$ cat config.mk
export PLATFORM = ihp-sg13g2
export DESIGN_NAME = sfifo_prog
export DESIGN_NICKNAME = d
export VERILOG_FILES = /design/src/rtl/sfifo_prog.sv
export SDC_FILE = /design/constraint.sdc
export NUM_CORES = 1
export LEC_CHECK = 0
export ABC_AREA = 1
export BUFFER_PORTS_ARGS = -buffer_cell sg13g2_buf_2
export CAP_MARGIN = 40
export CORE_ASPECT_RATIO = 1.75
export CORE_MARGIN = 22
export CORE_UTILIZATION = 65
export CTS_BUF_LIST = sg13g2_buf_4
export DETAILED_ROUTE_END_ITERATION = 8
export PLACE_DENSITY = 0.85
export SYNTH_ARGS = -nofsm -noshare
export SYNTH_HDL_FRONTEND = slang
export SYNTH_SLANG_ARGS = --single-unit
$ cat constraint.sdc
create_clock -name clk -period 2.75 [get_ports clk]
set_input_delay 0 -clock clk [delete_from_list [all_inputs] [get_ports clk]]
set_output_delay 0 -clock clk [all_outputs]
set_load 0.005 [all_outputs]
$ cat src/rtl/sfifo_prog.sv
// Synchronous FIFO with registered occupancy flags and sticky error flags.
// Define SFIFO_FWFT_EN for first-word-fall-through reads; default is 1-cycle read latency.
module sfifo_prog #(
  parameter int WIDTH      = 8,
  parameter int DEPTH      = 16,
  parameter int CWIDTH     = 4,
  parameter int AFULL_THR  = DEPTH - 4,
  parameter int AEMPTY_THR = 2
) (
  input  logic              clk,
  input  logic              reset,
  input  logic [WIDTH-1:0]  wdata,
  input  logic              i_wreq,
  output logic              o_wready,
  input  logic              i_rreq,
  output logic              o_rready,
  output logic [WIDTH-1:0]  rdata,
  output logic              o_rvalid,
  output logic              fifo_isfull,
  output logic              fifo_isempty,
  output logic              fifo_afull,
  output logic              fifo_aempty,
  output logic [CWIDTH:0]   fifo_count,
  output logic              o_overflow,
  output logic              o_underflow
);

  localparam logic [CWIDTH:0] CNT_FULL = (CWIDTH+1)'(DEPTH);
  localparam logic [CWIDTH:0] CNT_AF   = (CWIDTH+1)'(AFULL_THR);
  localparam logic [CWIDTH:0] CNT_AE   = (CWIDTH+1)'(AEMPTY_THR);

  logic [WIDTH-1:0]  mem [DEPTH];
  logic [CWIDTH-1:0] wr_ptr;
  logic [CWIDTH-1:0] rd_ptr;
  logic              wr_acc;
  logic              rd_acc;
  logic [CWIDTH:0]   cnt_nxt;

  assign wr_acc = i_wreq && !fifo_isfull;
  assign rd_acc = i_rreq && !fifo_isempty;

  always_comb begin
    cnt_nxt = fifo_count;
    unique case ({wr_acc, rd_acc})
      2'b10:   cnt_nxt = fifo_count + 1'b1;
      2'b01:   cnt_nxt = fifo_count - 1'b1;
      default: cnt_nxt = fifo_count;
    endcase
  end

  // Flags come from the next count so they change on the same edge as it.
  always_ff @(posedge clk) begin
    if (reset) begin
      wr_ptr       <= '0;
      rd_ptr       <= '0;
      fifo_count   <= '0;
      fifo_isfull  <= 1'b0;
      fifo_isempty <= 1'b1;
      fifo_afull   <= 1'b0;
      fifo_aempty  <= 1'b1;
      o_wready     <= 1'b1;
      o_rready     <= 1'b0;
      o_overflow   <= 1'b0;
      o_underflow  <= 1'b0;
    end else begin
      if (wr_acc) wr_ptr <= wr_ptr + 1'b1;
      if (rd_acc) rd_ptr <= rd_ptr + 1'b1;
      fifo_count   <= cnt_nxt;
      fifo_isfull  <= (cnt_nxt == CNT_FULL);
      fifo_isempty <= (cnt_nxt == '0);
      fifo_afull   <= (cnt_nxt >= CNT_AF);
      fifo_aempty  <= (cnt_nxt <= CNT_AE);
      o_wready     <= (cnt_nxt != CNT_FULL);
      o_rready     <= (cnt_nxt != '0);
      if (i_wreq && fifo_isfull)  o_overflow  <= 1'b1;
      if (i_rreq && fifo_isempty) o_underflow <= 1'b1;
    end
  end

  always_ff @(posedge clk) begin
    if (wr_acc && !reset) mem[wr_ptr] <= wdata;
  end

`ifdef SFIFO_FWFT_EN
  // Head word is shown directly; forced to zero while empty.
  assign rdata    = fifo_isempty ? '0 : mem[rd_ptr];
  assign o_rvalid = !fifo_isempty;
`else
  always_ff @(posedge clk) begin
    if (reset) begin
      rdata    <= '0;
      o_rvalid <= 1'b0;
    end else begin
      o_rvalid <= rd_acc;
      if (rd_acc) rdata <= mem[rd_ptr];
    end
  end
`endif

endmodule

==> impl_metrics.yaml, run 1 <==
worst_hold_path:
  hold_end: "mem[3][7]$_DFFE_PP_"
  hold_path_depth: 4
  worstHoldPathType: "primary input to flop"
  worstHoldStart: "wdata[7]"
placed_design:
  gp_congestion: 0.523
  dp_hpwl_um: 20500
  place_ws_ns: 1.24
  place.port_buffers: 33
global_routing:
  grt_pass1_vias: 6271
  grt_max_degree: 17
  antenna_found_initial: 0
  grt.overflow.total: 0
  track_usage_pct: 10.5
  grt_pass1_wl_um: 42300
floorplanning:
  ios: 34
  row_count: 50
  die_area_mm2: 0.0356
  core_area_mm2: 0.0204
  tap_cells: 0
  initial_core_util_pct: 65.5
  die_y_um: 234
  die_width_um: 152
detailed_routing:
  wl_per_cell_um: 24.4
  wl_metal2_um: 14600
  wirelength_um: 26900
  drc_errors: 0
  vias_per_cell: 6.01
  drtAntennaViolNets: 0
  initialDrtViolationCount: 514
  route.metal3.wl_um: 9960
  drt_pass1_iterations: 4
  wl_metal4_um: 2290
  via_count: 6632
layout:
  drive_above_1_share_pct: 8.61
  antennaDiodeCount: 0
  nFillCells: 902
  utilization_pct: 77.6
  nets: 1116
  syn_to_final_growth_pct: 18.4
critical_path:
  endpoint_kind: "flop"
  start_kind: "flop"
  rr_endpoint: "rdata[7]$_SDFFE_PP0P_"
  r2r_slack_ns: 1.20
  rr_startpoint: "rd_ptr[1]$_SDFFE_PP0P_"
  cp.required_ns: 3.01
  crit_arrival_ns: 1.81
  cp_max_fo: 7
  r2r_cells: 11
  critical_path_class: "flop to flop"
timing:
  slew_violations: 0
  setup_tns_ns: 0
  finalCritPeriodShare_pct: 56.5
  tightest_slew_ns: 0.309
  fanout_violations: 1
  hold_viol: 0
  whs_ns: 0.0430
  slew_headroom_pct: 87.7
  skew_ns: 0.0104
  finalSetupViolCount: 0
  worst_slack_ns: 1.20
  rsz0062_at_grt: "no"
  fmax_mhz: 643
  finalCriticalPeriod_ns: 1.55
clock_network:
  cts_max_level: 5
  cts_tree: "built"
  clk_path_buf_depth: 3
  numCtsBuffers: 49
  clkSinkCount: 158
  root_buffer: "buf_4"
  insertion_delay_ns: 0.38
  ctsResizeCount: 0
  clkTransAtPathRegs_ns: 0.04
status:
  violations: "max-fanout violations"
  status: "finished with violations"
pwr:
  powerDensity_mw_per_mm2: 329
  p_leak_nw: 363
  peakVddDrop_v: 0.00433
  power_mw: 5.20
yosys:
  ys.flop_type: "dfrbpq_1"
  yosysSeqAreaShare_pct: 57.9
  yosysTopAreaCellShare_pct: 57.9
  yosys_warnings: 1
  synth_most_common_cell: "nand2_1"
  ys_top_cells_by_count: "nand2_1 (174), o21ai_1 (160), dfrbpq_1 (158), nand3_1 (67), buf_1 (55)"
  synth_area_leader_cell: "dfrbpq_1"
  synthCells: 832
  synth_area_mm2: 0.0134
  synthDistinctLibCells: 25
  syn_area_per_cell_um2: 16.1
  ys_top_cells_by_area: "dfrbpq_1 (58%), o21ai_1 (11%), nand2_1 (9.4%)"
  synth-seq-cells: 158
flow_run:
  maxCapViolCount: 0
## cells by family (layout without fill, tap and decap cells)
logic type             after synthesis  in the layout  synth area share [%]
AND/OR/NAND/NOR                    338            338                  20.3
AO/OA/AOI/OAI                      228            228                  16.1
flip-flops                         158            158                  57.9
buffers and inverters              104            219                  5.33
XOR/XNOR                             3              3                 0.326
other                                1            158                0.0543
## cell usage in the layout, fill, tap and decap left out
master,instances
o21ai_1,160
inv_2,2
nor3_2,1
buf_4,49
dlygate4sd3_1,11
xnor2_1,3
nand4_1,1
and2_1,2
tiehi,158
nand2_1,174
a22oi_1,12
a21o_1,4
nor2_2,4
nor3_1,2
nand2b_1,46
buf_1,83
nand3_1,67
inv_1,41
dfrbpq_1,158
a21oi_1,42
nor2_1,35
nand2_2,5
a221oi_1,9
nor2b_1,1
a21oi_2,1
buf_2,33
## report_power, final
part           internal [mW]  switching (mW)
logic                  0.200           0.314
clock network          0.652           0.558
registers               3.39          0.0886
total                   4.24           0.961
## worst max-delay path, stage by stage, from the launching register on
cell      delay (ns)
dfrbpq_1        0.20
inv_1           0.09
nor2_1          0.22
buf_1           0.18
buf_1           0.14
buf_1           0.17
a22oi_1         0.11
nand3_1         0.05
nand3_1         0.09
a21oi_1         0.09
a21oi_1         0.05
nor2_1          0.05
## layer usage
layer	vias to the layer above	track usage, %	share of wire, %
Metal1	3298	-	-
Metal2	3024	29.8	54
Metal3	302	13.4	37
Metal4	8	0.829	8.5
Metal5	-	0	0.23
## cell type report
type                       instances  area [um2]  share of cell area [%]
multi-input combinational        569        4920                    31.0
inverter                          41         227                    1.43
sequential                       158        7740                    48.9
clock buffer                      49         711                    4.49
timing repair buffer             127        1080                    6.83
clock inverter                     2        10.9                  0.0688
tie                              158        1150                    7.24
## registers in the layout, summed over array words and instances, names as in the netlist
name	flops
fifo_count	5
wr_ptr	4
rd_ptr	4
fifo_isfull	1
o_rvalid	1
mem	128
o_rready	1
o_overflow	1
fifo_afull	1
fifo_isempty	1
o_underflow	1
o_wready	1
fifo_aempty	1
rdata	8
## how the worst max path moves through the flow
stage	startpoint	to	slack [ns]	depth (start not counted)
after floorplan	fifo_isempty$_SDFF_PP1_	o_wready$_SDFF_PP1_	1.57	10
after global placement	fifo_isfull$_SDFF_PP0_	mem[14][6]$_DFFE_PP_	1.29	7
after detailed placement	rd_ptr[1]$_SDFFE_PP0P_	rdata[7]$_SDFFE_PP0P_	1.24	11
after CTS	rd_ptr[1]$_SDFFE_PP0P_	rdata[7]$_SDFFE_PP0P_	1.22	11
after global routing	rd_ptr[1]$_SDFFE_PP0P_	rdata[7]$_SDFFE_PP0P_	1.07	11
final	rd_ptr[1]$_SDFFE_PP0P_	rdata[7]$_SDFFE_PP0P_	1.20	11
## timing repair
item                                   4_1_cts  5_1_grt
endpoints found under the hold margin       31        0
setup buffers                                0        0
hold buffers                                11        0
## metrics by stage
| stage | instance area, um2 | std cells |
|---|---|---|
| after floorplan | 14500 | 989 |
| after global placement | 14900 | 1042 |
| after detailed placement | 14900 | 1042 |
| after CTS | 15800 | 1104 |
| after global routing | 15800 | 1104 |
| final | 15800 | 1104 |
Note: power is estimated with default switching activity, not from simulation.
==> run 2, diff against run 1 <==
CORE_UTILIZATION = 56   (was 65)
PLACE_DENSITY = 0.78   (was 0.85)
clock period = 1.4 ns   (was 2.75 ns; I/O delays follow)
==> impl_metrics.yaml, run 2 (synthesis gave the netlist of run 1 again) <==
status:
  violations: "max-fanout violations"
  status: "finished with violations"
critical_path:
  r2r_cells: 10
  cp.depth: 10
  critical_path_class: "flop to flop"
  r2r_slack_ns: 0.07
  start_kind: "flop"
  path_delay_family: "buffers and inverters"
  cp.required_ns: 1.66
  crit_arrival_ns: 1.59
  crit_path_top_delay_cell: "dfrbpq_1"
  endpoint_kind: "flop"
  crit_chain: "nand2_1, inv_1, buf_2, buf_1, nand2_1, nand3_1, nand3_1, a21oi_1, a21oi_1, nor2_1"
  cp.buffers_inverters: 3
  cp_max_fo: 8
  slowest_delay_ns: 0.23
worst_hold_path:
  worstHoldPathType: "primary input to flop"
  hold_path_depth: 4
clock_network:
  root_buffer: "buf_4"
  numCtsBuffers: 49
  clkTransAtPathRegs_ns: 0.04
  cts_max_level: 5
  cts_tree: "built"
  clk_path_buf_depth: 3
  insertion_delay_ns: 0.38
  clkSinkCount: 158
timing:
  tightest_slew_ns: 0.300
  fmax_mhz: 752
  slew_violations: 0
  skew_ns: 0.00955
  whs_ns: 0.0319
  finalCritPeriodShare_pct: 95.0
  hold_viol: 0
  fanout_violations: 1
  setup_tns_ns: 0
  finalCriticalPeriod_ns: 1.33
  finalSetupViolCount: 0
  slew_headroom_pct: 88.0
pwr:
  pwr-share-clk_pct: 23.2
  peakVddDrop_v: 0.0145
  internal_power_mw: 8.39
  p_switching_mw: 1.99
  seq_power_share_pct: 65.8
  swShare_pct: 19.2
  p_leak_nw: 519
  power_mw: 10.4
  powerDensity_mw_per_mm2: 638
  pwr-share-comb_pct: 11.0
detailed_routing:
  wirelength_um: 28300
  via_count: 6729
  wl_per_cell_um: 24.9
  drt_pass1_iterations: 4
  drtAntennaViolNets: 0
  initialDrtViolationCount: 429
  drc_errors: 0
  vias_per_cell: 5.91
placed_design:
  dp_hpwl_um: 21200
  gp_congestion: 0.532
  placed_cells: 1064
  place.port_buffers: 33
floorplanning:
  ios: 34
  die_area_mm2: 0.0400
  row_count: 53
  tap_cells: 0
  initial_core_util_pct: 57.2
  die_y_um: 248
  die_width_um: 161
  core_area_mm2: 0.0234
layout:
  fin_cells: 1139
  reg_top3: "mem (128), rdata (8), fifo_count (5)"
  largest_register_ffs: 128
  layout_commonest_cell: "nand2_1"
  drive_above_1_share_pct: 12.1
  antennaDiodeCount: 0
  layout_common_cells: "nand2_1 (170), o21ai_1 (160), tiehi (158)"
  nets: 1151
  top_register: "mem"
  utilization_pct: 69.6
  nFillCells: 1154
  syn_to_final_growth_pct: 21.7
flow_run:
  maxCapViolCount: 0
global_routing:
  grt_max_degree: 17
  grt.overflow.total: 0
  antenna_found_initial: 0
  track_usage_pct: 9.62
  grt_pass1_wl_um: 43300
  grt_pass1_vias: 6459
[run 2: final timing paths]
check                         start                     to
max          rd_ptr[0]$_SDFFE_PP0P_  rdata[7]$_SDFFE_PP0P_
min                        wdata[4]    mem[7][4]$_DFFE_PP_
max reg2reg  rd_ptr[0]$_SDFFE_PP0P_  rdata[7]$_SDFFE_PP0P_
min reg2reg    mem[13][0]$_DFFE_PP_   mem[13][0]$_DFFE_PP_
[run 2: worst reg2reg max path, stage by stage, from the launching register on]
cell      delay [ns]
dfrbpq_1        0.23
nand2_1         0.10
inv_1           0.13
buf_2           0.17
buf_1           0.10
nand2_1         0.05
nand3_1         0.08
nand3_1         0.09
a21oi_1         0.13
a21oi_1         0.06
nor2_1          0.05
[run 2: repair_timing]
item | 4_1_cts | 5_1_grt
endpoints found under the setup margin | 0 | 17
setup buffers | 0 | 15
endpoints found under the hold margin | 31 | 0
hold buffers | 9 | 0
resized for setup | 0 | 14
[run 2: per-stage QoR]
stage / worst slack, ns / instance area (um2)
floorplan: 0.221 / 14500
global placement: 0.0526 / 15200
detailed placement: 0.0286 / 15200
CTS: 0.0142 / 16100
global route: -0.0480 / 16300
finish: 0.0701 / 16300
[run 2: cell type report]
| cell class | count | area [um2] | share of cell area, % |
|---|---|---|---|
| sequential | 158 | 7740 | 47.6 |
| tie | 158 | 1150 | 7.05 |
| clock buffer | 49 | 711 | 4.37 |
| clock inverter | 2 | 10.9 | 0.0669 |
| inverter | 41 | 229 | 1.40 |
| multi-input combinational | 569 | 4950 | 30.4 |
| timing repair buffer | 162 | 1490 | 9.15 |
[run 2: power groups by stage]
stage	clock network (mW)	logic, mW	registers [mW]
CTS	2.40	1.07	6.83
finish	2.41	1.14	6.83
global route	2.59	1.27	6.86
detailed placement	0	1.05	6.90
floorplan	0	0.688	6.83
global placement	0	1.03	6.89
[run 2: layer usage]
metal   GRT usage (%)  wire length [um]  vias to the layer above
Metal1              -                 -                     3364
Metal2           26.7             15300                     3080
Metal3           12.8             10700                      283
Metal4          0.754              2320                        2
Metal5              0                 2                        -
==> run 3, diff against run 2 <==
REMOVE_ABC_BUFFERS = 1   (was default)
==> impl_metrics.yaml, run 3 (synthesis gave the netlist of run 1 again) <==
global_routing:
  antenna_found_initial: 0
  grt_pass1_vias: 6224
  grt_pass1_wl_um: 41300
  track_usage_pct: 9.13
  grt.overflow.total: 0
  grt_max_degree: 17
layout:
  antennaDiodeCount: 0
  largest_register_ffs: 128
  nFillCells: 1194
  nets: 1137
  layout_commonest_cell: "nand2_1"
  layout_common_cells: "nand2_1 (170), o21ai_1 (160), tiehi (158)"
  syn_to_final_growth_pct: 20.9
  reg_top3: "mem (128), rdata (8), fifo_count (5)"
  top_register: "mem"
  final_area_mm2: 0.0162
  drive_above_1_share_pct: 11.6
detailed_routing:
  drc_errors: 0
  initialDrtViolationCount: 431
  wl_per_cell_um: 23.5
  wirelength_um: 26400
  drtAntennaViolNets: 0
  vias_per_cell: 5.73
  via_count: 6447
  drt_pass1_iterations: 4
placed_design:
  place_ws_ns: 0.0393
  place_area_mm2: 0.0152
  place.port_buffers: 33
  dp_hpwl_um: 20300
  gp_congestion: 0.529
clock_network:
  cts_max_level: 5
  cts_tree: "built"
  numCtsBuffers: 49
  clk_path_buf_depth: 3
  insertion_delay_ns: 0.39
  root_buffer: "buf_4"
  clkTransAtPathRegs_ns: 0.04
  clkSinkCount: 158
pwr:
  power_mw: 10.3
  p_leak_nw: 515
  powerDensity_mw_per_mm2: 634
  peakVddDrop_v: 0.0117
floorplanning:
  die_width_um: 161
  tap_cells: 0
  row_count: 53
  initial_core_util_pct: 57.2
  core_area_mm2: 0.0234
  ios: 34
  die_area_mm2: 0.0400
  die_y_um: 248
timing:
  finalSetupViolCount: 0
  finalCritPeriodShare_pct: 93.0
  slew_headroom_pct: 89.1
  hold_viol: 0
  fmax_mhz: 768
  worst_slack_ns: 0.0976
  tightest_slew_ns: 0.273
  skew_ns: 0.00820
  fanout_violations: 1
  finalCriticalPeriod_ns: 1.30
  slew_violations: 0
critical_path:
  rr_endpoint: "fifo_afull$_SDFF_PP0_"
  crit_arrival_ns: 1.53
  cp_max_fo: 8
  r2r_slack_ns: 0.1
  crit_top_cell: "nand2_2"
  r2r_cells: 11
  rr_startpoint: "fifo_isfull$_SDFF_PP0_"
  critical_path_class: "flop to flop"
  crit_path_top_delay_cell: "dfrbpq_1"
  crit_chain: "inv_1, nand2_2, nand2_2, nand2_2, a21oi_2, nand4_1, nand3_1, nand2_2, nor2_2, inv_1, o21ai_1"
  endpoint_kind: "flop"
  start_kind: "flop"
  cp.required_ns: 1.63
  slowest_delay_ns: 0.19
status:
  violations: "max-fanout violations"
  status: "finished with violations"
worst_hold_path:
  hold_path_depth: 4
  hold_end: "mem[10][3]$_DFFE_PP_"
  worstHoldStart: "wdata[3]"
  worstHoldPathType: "primary input to flop"
flow_run:
  maxCapViolCount: 0
run 3: changes by cell type in the layout (fill, tap and decap cells not counted), sizes merged:
cell and delta:
buf -16, dlygate4sd3 +2
run 3: through the flow:
step	hold slack (ns)	util (%)	cells	TNS, ns
2_1_floorplan	0.0559	-	926	-2.85
3_3_place_gp	0.211	64.9	1055	0
3_5_place_dp	0.215	64.9	1055	0
4_1_cts	0.00132	68.8	1117	0
5_1_grt	0.00107	69.2	1125	-0.0115
6_report	0.0191	69.2	1125	0
run 3: critical path, delay by kind of cell (launching register included):
| family | cells | cell delay [ns] |
|---|---|---|
| AND/OR/NAND/NOR | 7 | 0.68 |
| AO/OA/AOI/OAI | 2 | 0.18 |
| flip-flops | 1 | 0.19 |
| buffers and inverters | 2 | 0.10 |
run 3: cell type report:
cell class                      instances  area [um2]  area share [%]
Inverter                               41         229            1.41
Clock buffer                           49         711            4.40
Sequential cell                       158        7740            47.9
Multi-Input combinational cell        569        4940            30.6
Clock inverter                          2        10.9          0.0673
Tie cell                              158        1150            7.09
Timing Repair Buffer                  148        1390            8.57
run 3: timing repair:
action,CTS,global route
setup endpoints to repair,0,16
hold endpoints to repair,31,0
setup buffers,0,8
gates resized for setup,0,10
hold buffers,11,0
run 3: worst max path at each step:
stage / start / end / slack (ns) / cells past startpoint
final: fifo_isfull$_SDFF_PP0_ / fifo_afull$_SDFF_PP0_ / 0.1 / 11
after global routing: fifo_isfull$_SDFF_PP0_ / mem[13][7]$_DFFE_PP_ / -0.006 / 8
after CTS: fifo_isfull$_SDFF_PP0_ / fifo_afull$_SDFF_PP0_ / 0.02 / 11
after detailed placement: fifo_isfull$_SDFF_PP0_ / fifo_afull$_SDFF_PP0_ / 0.04 / 11
after global placement: fifo_isfull$_SDFF_PP0_ / fifo_afull$_SDFF_PP0_ / 0.11 / 11
after floorplan: rd_ptr[1]$_SDFFE_PP0P_ / rdata[6]$_SDFFE_PP0P_ / -0.38 / 7
run 3: metal layers:
layer	routed length (um)	part of all wire (%)	vias up	GRT usage, %
Metal5	3	0.011	-	0
Metal4	1750	6.6	4	0.594
Metal3	10100	38	222	12.4
Metal2	14600	55	2891	25.2
Metal1	-	-	3330	-
run 3: power by group:
part | switching (mW) | internal [mW]
Combinational | 0.635 | 0.437
Clock | 1.09 | 1.28
Sequential | 0.155 | 6.66
Total | 1.88 | 8.38
